<file path="config.mk">
export PLATFORM = ihp-sg13g2
export DESIGN_NAME = uart_rx_core
export DESIGN_NICKNAME = d
export VERILOG_FILES = /design/src/rtl/uart_rx_core.sv
export SDC_FILE = /design/constraint.sdc
export NUM_CORES = 1
export LEC_CHECK = 0
export BUFFER_PORTS_ARGS = -buffer_cell sg13g2_buf_1
export CELL_PAD_IN_SITES_DETAIL_PLACEMENT = 0
export CELL_PAD_IN_SITES_GLOBAL_PLACEMENT = 1
export CORE_MARGIN = 35
export CORE_UTILIZATION = 39
export CTS_CLUSTER_SIZE = 5
export DETAILED_ROUTE_END_ITERATION = 7
export PLACE_DENSITY_LB_ADDON = 0.1
export SETUP_SLACK_MARGIN = 0.3
export SYNTH_ARGS = -nofsm -noshare
export SYNTH_HDL_FRONTEND = slang
export SYNTH_SLANG_ARGS = --single-unit
</file>
<file path="constraint.sdc">
create_clock -name clk -period 1.9 [get_ports clk]
set_clock_uncertainty 0.15 [all_clocks]
set_input_delay 0.285 -clock clk [delete_from_list [all_inputs] [get_ports clk]]
set_output_delay 0.285 -clock clk [all_outputs]
set_load 0.005 [all_outputs]
</file>
<file path="src/rtl/uart_rx_core.sv">
// UART receiver: start detect, 3-sample majority bit sampling, LSB-first deserializer,
// optional parity check and 1/2 stop bits with early resync at the final stop decision.
module uart_rx_core #(
  parameter int unsigned DATA_WIDTH = 8,
  parameter int unsigned PRESCALE_W = 6
) (
  input  logic                  clk,
  input  logic                  rst,
  input  logic                  RX_IN,
  input  logic [PRESCALE_W-1:0] Prescale,
  input  logic                  PAR_EN,
  input  logic                  PAR_TYP,
  input  logic                  STOP2,
  output logic [DATA_WIDTH-1:0] P_DATA,
  output logic                  data_valid,
  output logic                  par_error,
  output logic                  stop_error,
  output logic                  busy
);

  localparam int unsigned BitCntW = 4;

  typedef enum logic [2:0] {StIdle, StStart, StData, StParity, StStop} state_e;

  state_e                  state_q, state_d;
  logic [PRESCALE_W-1:0]   edge_cnt_q, edge_cnt_d;
  logic [BitCntW-1:0]      bit_cnt_q, bit_cnt_d;
  logic                    s0_q, s0_d, s1_q, s1_d;
  logic [DATA_WIDTH-1:0]   shift_q, shift_d;
  logic [PRESCALE_W-1:0]   presc_q, presc_d;
  logic                    par_en_q, par_en_d, par_typ_q, par_typ_d, stop2_q, stop2_d;
  logic                    par_flag_q, par_flag_d, stop_flag_q, stop_flag_d;
  logic [DATA_WIDTH-1:0]   p_data_q, p_data_d;
  logic                    data_valid_q, data_valid_d;
  logic                    par_error_q, par_error_d;
  logic                    stop_error_q, stop_error_d;

  logic [PRESCALE_W-1:0]   half;
  logic                    last_edge, decide, maj, stop_now;

  assign half      = presc_q >> 1;
  assign last_edge = (edge_cnt_q == presc_q - PRESCALE_W'(1));
  assign decide    = (edge_cnt_q == half + PRESCALE_W'(1));
  // Third sample is taken live in the decision cycle.
  assign maj       = (s0_q & s1_q) | (s0_q & RX_IN) | (s1_q & RX_IN);

  always_comb begin
    state_d      = state_q;
    edge_cnt_d   = edge_cnt_q;
    bit_cnt_d    = bit_cnt_q;
    s0_d         = s0_q;
    s1_d         = s1_q;
    shift_d      = shift_q;
    presc_d      = presc_q;
    par_en_d     = par_en_q;
    par_typ_d    = par_typ_q;
    stop2_d      = stop2_q;
    par_flag_d   = par_flag_q;
    stop_flag_d  = stop_flag_q;
    p_data_d     = p_data_q;
    data_valid_d = 1'b0;
    par_error_d  = 1'b0;
    stop_error_d = 1'b0;
    stop_now     = 1'b0;

    if (state_q != StIdle) begin
      if (last_edge) begin
        edge_cnt_d = '0;
        bit_cnt_d  = bit_cnt_q + BitCntW'(1);
      end else begin
        edge_cnt_d = edge_cnt_q + PRESCALE_W'(1);
      end
      if (edge_cnt_q == half - PRESCALE_W'(1)) s0_d = RX_IN;
      if (edge_cnt_q == half)                  s1_d = RX_IN;
    end

    unique case (state_q)
      StIdle: begin
        if (!RX_IN) begin
          state_d     = StStart;
          presc_d     = Prescale;
          par_en_d    = PAR_EN;
          par_typ_d   = PAR_TYP;
          stop2_d     = STOP2;
          par_flag_d  = 1'b0;
          stop_flag_d = 1'b0;
        end
      end
      StStart: begin
        if (decide && maj) begin
          state_d = StIdle;
        end else if (last_edge) begin
          state_d = StData;
        end
      end
      StData: begin
        if (decide) begin
          for (int unsigned i = 0; i < DATA_WIDTH; i++) begin
            if (bit_cnt_q == BitCntW'(i)) shift_d[i] = maj;
          end
        end
        if (last_edge && (bit_cnt_q == BitCntW'(DATA_WIDTH - 1))) begin
          state_d = par_en_q ? StParity : StStop;
        end
      end
      StParity: begin
        if (decide) par_flag_d = (((^shift_q) ^ maj) != par_typ_q);
        if (last_edge) state_d = StStop;
      end
      StStop: begin
        if (decide) begin
          stop_now    = stop_flag_q | ~maj;
          stop_flag_d = stop_now;
          if (bit_cnt_q == BitCntW'(stop2_q)) begin
            state_d      = StIdle;
            par_error_d  = par_flag_q;
            stop_error_d = stop_now;
            if (!par_flag_q && !stop_now) begin
              p_data_d     = shift_q;
              data_valid_d = 1'b1;
            end
          end
        end
      end
      default: state_d = StIdle;
    endcase

    if (state_d != state_q) bit_cnt_d = '0;
    if (state_d == StIdle) edge_cnt_d = '0;
  end

  always_ff @(posedge clk) begin
    if (!rst) begin
      state_q      <= StIdle;
      edge_cnt_q   <= '0;
      bit_cnt_q    <= '0;
      s0_q         <= 1'b0;
      s1_q         <= 1'b0;
      shift_q      <= '0;
      presc_q      <= '0;
      par_en_q     <= 1'b0;
      par_typ_q    <= 1'b0;
      stop2_q      <= 1'b0;
      par_flag_q   <= 1'b0;
      stop_flag_q  <= 1'b0;
      p_data_q     <= '0;
      data_valid_q <= 1'b0;
      par_error_q  <= 1'b0;
      stop_error_q <= 1'b0;
    end else begin
      state_q      <= state_d;
      edge_cnt_q   <= edge_cnt_d;
      bit_cnt_q    <= bit_cnt_d;
      s0_q         <= s0_d;
      s1_q         <= s1_d;
      shift_q      <= shift_d;
      presc_q      <= presc_d;
      par_en_q     <= par_en_d;
      par_typ_q    <= par_typ_d;
      stop2_q      <= stop2_d;
      par_flag_q   <= par_flag_d;
      stop_flag_q  <= stop_flag_d;
      p_data_q     <= p_data_d;
      data_valid_q <= data_valid_d;
      par_error_q  <= par_error_d;
      stop_error_q <= stop_error_d;
    end
  end

  assign P_DATA     = p_data_q;
  assign data_valid = data_valid_q;
  assign par_error  = par_error_q;
  assign stop_error = stop_error_q;
  assign busy       = (state_q != StIdle);

endmodule
</file>
==> results.toml, run 1 <==
[outcome]
status = "completed"

[clock_tree]
cts.reportedPaths.clkPinSlew_ps = 50
cts.sinks = 45
hold_buffers = 0
numCtsBuffers = 9
clk_path_buf_depth = 2
insertion_delay_ps = 240
htreeDepth = 3
clockRootBuffer = "buf_4"
cts_tree = "done"

[timing]
final-max-slew-violation-count = 0
rsz0062_at_grt = "yes"
drv_fanout = 0
setup_viol = 0
fmax_mhz = 621
worstMarginPinSlew_ps = 363
worst_slack_ps = 291
min_period_over_period = 0.847
slew_headroom = 0.855
hold_violations = 0
setup-tns-final_ps = 0
post-route-min-period_ps = 1610

[worst_setup_path]
reg2reg_slack_ps = 290
crit_arrival_ps = 1580
path_max_fanout = 6
worstSetupPathType = "reg2reg"
required_ps = 1870
worstSetupStartpointType = "flop"
worstSetupEndpointType = "flop"

[final_layout]
drive_gt1_frac = 0.132
area_growth_pct = 17.9
utilization = 0.488
nets = 502
design_area_sq_um = 6620
layout.cells.non_filler = 491
n_antenna_cell = 0

[placed_design]
io_buffers = 23
dpl-instance-area_sq_um = 5990
dp_hpwl_um = 8740
globalplace.congestion = 0.460
place_inst = 446
place_ws_ps = 28.7

[job]
drv_cap = 0

[logic_synthesis]
synth_top_cell_area_share = 0.393
synth_warnings = 1
synth-seq-area-share = 0.393
synth.area.top_cells = "dfrbpq_1, a21oi_1, xnor2_1, o21ai_1, nand2_1"
synth_most_common_cell = "dfrbpq_1"
synth_flop_cell = "dfrbpq_1"
avgSynthCellArea_sq_um = 15.1
synth_seq_cells = 45
syn_inst = 371
synth_cell_types = 38
syn_area_sq_um = 5610
synthTopCellsByCount = "dfrbpq_1, a21oi_1, nand2_1, o21ai_1, nand3_1"
synth.largest_area_cell = "dfrbpq_1"

[detailed_routing]
drt_iter0_markers = 100
ant_nets = 0
vias = 2840
dr.pass1.iters = 4
via_per_inst = 5.78
post_drt_wl_per_cell_um = 23.7
drc = 0
wl_um = 11700

[floorplan]
taps = 0
num_rows = 30
num_io_pins = 24
die-area_sq_um = 36100
die_w_um = 190
die_y_um = 190
design.core.area_sq_um = 13600
start_util = 0.414

[global_routing]
grt_max_degree = 9
gr-total-overflow = 0
grt_usage = 0.0431
grt_antenna_before_repair = 0
grt_pass1_vias = 2876
grt_pass1_wl_um = 18100

[pwr]
p_per_area_nw_per_um2 = 303
p_leak_nw = 452
ir_drop_uv = 5980

[hold_path]
hold_class = "in2reg"
==> cell type report <==
type | instances | area [sq um]
fill | 839 | 6940
multi-input combinational | 283 | 3070
sequential | 45 | 2220
timing repair buffer | 94 | 787
tie | 45 | 327
clock buffer | 9 | 131
inverter | 12 | 65.3
clock inverter | 3 | 16.3
==> path summary, 6_finish.rpt <==
path | cells past startpoint | start | to
worst max register to register | 10 | presc_q[3] | bit_cnt_q[2]
worst min-delay path | 3 | PAR_TYP | par_typ_q
worst max-delay path | 10 | presc_q[3] | bit_cnt_q[2]
worst min register to register | 2 | P_DATA[3] | P_DATA[3]
==> stage by stage <==
step | hold slack, ps | power (W)
finish | 62.3 | 0.00200
global route | 42.8 | 0.00208
CTS | 51.7 | 0.00200
detailed placement | 137 | 0.00156
global placement | 133 | 0.00156
floorplan | 119 | 0.00152
==> worst max-delay path: stages, from the launching register on <==
cell and delay [ps]:
dfrbpq_2 230, nand4_1 120, buf_2 110, nor3_2 100
or4_1 170, buf_1 100, buf_1 70, nand4_1 100
a221oi_1 150, buf_2 140, nor4_2 50
==> metal layers <==
metal	track usage	wire length [um]	up-vias
Metal4	0	192	2
Metal5	0	6	-
Metal1	-	-	1530
Metal3	0.0820	5840	36
Metal2	0.0909	5610	1272
==> timing repair <==
item,4_1_cts,5_1_grt
pin swaps,9,18
resized for setup,18,22
setup endpoints to repair,32,37
setup buffers,16,17
==> report_power, final <==
group	switching (W)	internal, W
combinational	0.000165	0.000119
sequential	0.0000186	0.00130
clock	0.000220	0.000179
==> flip-flops by register name, summed over array words and instances (netlist names), 3 cells and up <==
signal and flops:
P_DATA 8, shift_q 8, edge_cnt_q 6, presc_q 6, bit_cnt_q 4, state_q 3
==> kinds of logic after synthesis <==
| family | Yosys count | share of synthesized area |
|---|---|---|
| buf+inv | 42 | 0.0811 |
| flops | 45 | 0.393 |
| compound gates | 75 | 0.129 |
| simple gates | 166 | 0.280 |
| xor+xnor | 32 | 0.0827 |
| other cells | 1 | 0.00129 |
| mux | 10 | 0.0326 |
==> placed cells by master, fill, tap and decap left out, drive strengths merged <==
| cell | n |
|---|---|
| nor2b | 8 |
| nand4 | 14 |
| tiehi | 45 |
| nor4 | 15 |
| nand2b | 3 |
| a221oi | 3 |
| nor3 | 16 |
| xor2 | 10 |
| mux2 | 10 |
| nand2 | 29 |
| inv | 15 |
| and4 | 2 |
| and3 | 5 |
| buf | 103 |
| o21ai | 25 |
| nor2 | 20 |
| xnor2 | 22 |
| or3 | 7 |
| dfrbpq | 45 |
| a21oi | 40 |
| nand3b | 2 |
| and2 | 16 |
| a22oi | 3 |
| a21o | 4 |
| or4 | 2 |
| nand3 | 23 |
| or2 | 4 |
(Power assumes the default switching activity.)
==> run 2: changes to the inputs <==
- clock period: 1.9 -> 1.5 ns (I/O delays scaled with it)
==> results.toml, run 2 (synthesis results as in run 1) <==
[placed_design]
io_buffers = 23
place_ws_ps = -121
globalplace.congestion = 0.462
dp_hpwl_um = 9710
place_inst = 496

[timing]
setup_viol = 31
hold_violations = 0
post-route-min-period_ps = 1610
slew_headroom = 0.911
min_period_over_period = 1.08
final-max-slew-violation-count = 0
drv_fanout = 0
fmax_mhz = 620
rsz0062_at_grt = "yes"
worst_slack_ps = -113
worstMarginPinSlew_ps = 223

[global_routing]
grt_usage = 0.0473
grt_max_degree = 9
grt_pass1_wl_um = 20000
gr-total-overflow = 0
grt_antenna_before_repair = 0
grt_pass1_vias = 3154

[final_layout]
area_growth_pct = 37.0
utilization = 0.568
final_cell_mix = "buf_1, tiehi, dfrbpq_1, o21ai_1, nand3_1"
nets = 556
layout.cells.non_filler = 549
fillers = 775
final_common_cell = "buf_1"
drive_gt1_frac = 0.204
n_antenna_cell = 0

[worst_setup_path]
reg2reg_depth = 9
cp_top_family = "simple AND/OR/NAND/NOR gates"
path_common_cell = "buf_2"
required_ps = 1470
worstSetupPathType = "reg2reg"
crit_path_start = "presc_q[4]"
path_max_fanout = 6
cp_slowest_stage_delay_ps = 230
endpoint = "bit_cnt_q[3]"
worstSetupEndpointType = "flop"
cp_num_cells = 9
reg2reg_from = "presc_q[4]"
crit_path_top_delay_cell = "dfrbpq_2"
worst-path-buf-inv = 3
worstSetupStartpointType = "flop"
cp_cell_sequence = "nand4_1 -> buf_2 -> nor3_2 -> or4_1 -> buf_2 -> nand4_1 -> a221oi_1 -> buf_2 -> nor4_2"
crit_arrival_ps = 1580
timing.rr.end = "bit_cnt_q[3]"
reg2reg_slack_ps = -110

[floorplan]
start_util = 0.414
die_w_um = 190
die_y_um = 190
die-area_sq_um = 36100
num_rows = 30
taps = 0
design.core.area_sq_um = 13600
num_io_pins = 24

[outcome]
status = "finished, violations left"
violations = "setup timing"

[detailed_routing]
drt_iter0_markers = 134
post_drt_wl_per_cell_um = 23.2
dr.pass1.iters = 4
via_per_inst = 5.54
wl_um = 12700
ant_nets = 0
vias = 3040
drc = 0

[clock_tree]
insertion_delay_ps = 240
clockRootBuffer = "buf_4"
htreeDepth = 3
cts.reportedPaths.clkPinSlew_ps = 50
numCtsBuffers = 9
cts.sinks = 45
cts_tree = "done"
clk_path_buf_depth = 2

[pwr]
p_per_area_nw_per_um2 = 359
p_leak_nw = 408
ir_drop_uv = 4470

[hold_path]
min_from = "P_DATA[3]"
hold_class = "reg2reg"

[job]
drv_cap = 0
## run 2: changes by cell type in the layout (fill, tap and decap cells not counted), sizes merged
cell         before  now
buf             103  152
dlygate4sd3       0    9
## run 2: worst reg2reg max path: cells and delay by family (launching register included)
family                 cells  stage delay (ps)
AO/OA/AOI/OAI              1              190
buffers and inverters      3              360
flip-flops                 1              230
AND/OR/NAND/NOR            5              580
## run 2: cell type report
| cell class | count | area (sq um) | area share |
|---|---|---|---|
| Clock buffer | 13 | 160 | 0.0208 |
| Inverter | 12 | 65.3 | 0.00849 |
| Tie cell | 45 | 327 | 0.0425 |
| Timing Repair Buffer | 148 | 1660 | 0.216 |
| Multi-Input combinational cell | 283 | 3240 | 0.421 |
| Sequential cell | 45 | 2220 | 0.288 |
| Clock inverter | 3 | 16.3 | 0.00212 |
## run 2: through the flow
| step | hold slack (ps) | cell area, sq um | power, W | TNS (ps) |
|---|---|---|---|---|
| after floorplan | 128 | 6110 | 0.00194 | -67.3 |
| after global placement | 139 | 6600 | 0.00206 | -1300 |
| after detailed placement | 142 | 6600 | 0.00206 | -1990 |
| after CTS | 0.0194 | 7410 | 0.00274 | -1740 |
| after global routing | 167 | 7690 | 0.00287 | -5160 |
| final | 151 | 7690 | 0.00277 | -1620 |
## run 2: per-layer routing
layer,GRT usage,share of wire,wire length [um],vias up
Metal1,-,-,-,1644
Metal3,0.0850,0.48,6160,43
Metal2,0.106,0.50,6350,1353
Metal4,0,0.016,199,0
Metal5,0,0,0,-
## run 2: repair_timing
item,in CTS,in global routing
endpoints found under the setup margin,46,46
gates resized for setup,47,27
pin swaps,28,15
setup buffers,23,5
hold endpoints to repair,7,2
hold buffers,7,2
## run 2: power by group
part | total, W | internal [W] | switching, W
clock | 0.000562 | 0.000257 | 0.000305
combinational | 0.000536 | 0.000284 | 0.000251
sequential | 0.00167 | 0.00165 | 0.0000196
## run 2: worst min-delay path by stage
stage           endpoint  depth (start not counted)  slack (ps)
6_report       P_DATA[3]                          2         150
3_5_place_dp   P_DATA[6]                          2         140
4_1_cts         par_en_q                          3        0.02
5_1_grt        P_DATA[3]                          2         170
2_1_floorplan  par_error                          2         130
3_3_place_gp   P_DATA[4]                          2         140
==> run 3: changes to the inputs <==
- ABC_AREA: unset -> 1
==> results.toml, run 3 <==
[placed_design]
place_inst = 510
globalplace.congestion = 0.463
io_buffers = 23
dp_hpwl_um = 8270

[floorplan]
die-area_sq_um = 33500
die_w_um = 183
start_util = 0.404
num_io_pins = 24
die_y_um = 183
design.core.area_sq_um = 12400
num_rows = 29
taps = 0

[clock_tree]
clockRootBuffer = "buf_4"
htreeDepth = 3
clk_path_buf_depth = 2
cts.reportedPaths.clkPinSlew_ps = 50
cts.sinks = 45
insertion_delay_ps = 240
numCtsBuffers = 9
cts_tree = "done"

[global_routing]
gr-total-overflow = 0
grt_use_metal2 = 0.108
grt_pass1_vias = 2885
grt_use_metal4 = 0
grt_use_metal3 = 0.0731
grt_usage = 0.0443
grt_antenna_before_repair = 0
grt-busiest-layer = "Metal2"
grt_pass1_wl_um = 17300
grt_max_degree = 9

[final_layout]
area_growth_pct = 43.6
drive_gt1_frac = 0.223
final_common_cell = "buf_1"
nets = 571
layout.cells.non_filler = 564
final_cell_mix = "buf_1, inv_1, tiehi, nand2_1, dfrbpq_1"
fillers = 728
n_antenna_cell = 0

[pwr]
p_per_area_nw_per_um2 = 375
p_leak_nw = 357
power.total_w = 0.00269
ir_drop_uv = 6440

[detailed_routing]
drc = 0
wl_um = 10800
post_drt_wl_per_cell_um = 19.2
vias = 2763
drt_iter0_markers = 133
dr.pass1.iters = 4
via_per_inst = 4.90
ant_nets = 0

[worst_setup_path]
required_ps = 1460
path_max_fanout = 6
worstSetupEndpointType = "flop"
cp_cell_sequence = "nor2_2 -> nand4_1 -> buf_2 -> xnor2_1 -> buf_1 -> nand3_1 -> nor3_2 -> buf_2 -> buf_1 -> buf_1 -> nand3_1 -> nand3_1 -> nand2_1 -> nand2_2 -> nor3_2"
worst-path-buf-inv = 5
crit_path_top_delay_cell = "dfrbpq_2"
reg2reg_slack_ps = -250
cp_top_family = "simple AND/OR/NAND/NOR gates"
worstSetupPathType = "reg2reg"
worstSetupStartpointType = "flop"
cp_slowest_stage_delay_ps = 220
crit_arrival_ps = 1710

[timing]
min_period_over_period = 1.17
slew_headroom = 0.872
rsz0062_at_grt = "yes"
post-route-min-period_ps = 1750
worst_slack_ps = -248
fmax_mhz = 572
worstMarginPinSlew_ps = 320
drv_fanout = 0
setup_viol = 34
hold_violations = 0
final-max-slew-violation-count = 0

[logic_synthesis]
synth_top_cell_area_share = 0.441
avgSynthCellArea_sq_um = 13.9
synth_warnings = 1
syn_area_sq_um = 4990
synth-seq-area-share = 0.441
synth_most_common_cell = "nand2_1"
synth_cell_types = 29
syn_inst = 358
synth_flop_cell = "dfrbpq_1"
synth.largest_area_cell = "dfrbpq_1"
synthTopCellsByCount = "nand2_1, inv_1, dfrbpq_1, a21oi_1, o21ai_1"
synth.area.top_cells = "dfrbpq_1, nand2_1, a21oi_1, xnor2_1, o21ai_1"
synth_seq_cells = 45

[outcome]
violations = "setup timing"
status = "finished, violations left"

[hold_path]
hold_class = "in2reg"

[job]
drv_cap = 0
[run 3: changes by cell type in the layout (fill, tap and decap cells not counted), sizes merged, moves of 6 or more]
| cell | change |
|---|---|
| and2 | -12 |
| nand4 | -10 |
| or3 | -7 |
| mux2 | -10 |
| nand2 | +31 |
| xor2 | -8 |
| inv | +36 |
| nor2b | +8 |
| buf | +14 |
| dlygate4sd3 | -7 |
| nor4 | -12 |
| o21ai | +6 |
[run 3: worst reg2reg max path: stages (launching register included)]
cell,delay [ps]
dfrbpq_2,220
nor2_2,70
nand4_1,130
buf_2,110
xnor2_1,100
buf_1,100
nand3_1,110
nor3_2,110
buf_2,100
buf_1,70
buf_1,60
nand3_1,60
nand3_1,60
nand2_1,60
nand2_2,70
nor3_2,40
[run 3: what timing repair did]
action / 4_1_cts / 5_1_grt
pin swaps: 17 / 21
setup buffers: 21 / 15
endpoints found under the hold margin: 2 / 0
hold buffers: 2 / 0
gates resized for setup: 53 / 31
setup endpoints to repair: 41 / 44
[run 3: per-layer routing]
| metal | routed length (um) | share of wire |
|---|---|---|
| Metal5 | 0 | 0 |
| Metal4 | 130 | 0.012 |
| Metal3 | 4850 | 0.45 |
| Metal2 | 5840 | 0.54 |
[run 3: cells by family (layout without fill, tap and decap cells)]
| family | count (synthesis) | after routing | share of synthesized area |
|---|---|---|---|
| DFF | 45 | 45 | 0.441 |
| other | 1 | 45 | 0.00145 |
| and+or+nand+nor | 157 | 157 | 0.273 |
| xor gates and xnor gates | 25 | 25 | 0.0727 |
| buffers and inverters | 57 | 219 | 0.0778 |
| AOI/OAI and AO/OA | 73 | 73 | 0.134 |
[run 3: area by class of cell]
cell class,count,area (sq um),share of cell area
tie cells,45,327,0.0456
multi-input cells,255,2650,0.370
flip-flops and latches,45,2220,0.310
clock inverters,3,16.3,0.00228
clock buffers,13,160,0.0223
inverters,48,274,0.0382
repair buffers,155,1520,0.212
[run 3: per-stage QoR]
stage | setup WS [ps] | setup TNS (ps) | hold slack, ps | area, sq um | util
2_1_floorplan | -53.2 | -588 | 85.9 | 5390 | -
4_1_cts | -239 | -5710 | 17.3 | 6860 | 0.555
3_3_place_gp | -248 | -4020 | 94.2 | 6170 | 0.499
3_5_place_dp | -269 | -5040 | 97.3 | 6170 | 0.499
5_1_grt | -389 | -10230 | 10.3 | 7170 | 0.580
6_report | -248 | -6220 | 31.8 | 7170 | 0.580
[run 3: final timing paths]
path | to | from | depth (start not counted)
worst max-delay path | bit_cnt_q[1] | presc_q[1] | 15
worst max register to register | bit_cnt_q[1] | presc_q[1] | 15
worst min register to register | data_valid | par_flag_q | 1
worst min-delay path | par_en_q | PAR_EN | 3
[run 3: power by group]
part / total [W] / internal (W) / switching (W)
combinational: 0.000456 / 0.000222 / 0.000233
sequential: 0.00168 / 0.00166 / 0.0000187
clock: 0.000553 / 0.000257 / 0.000296
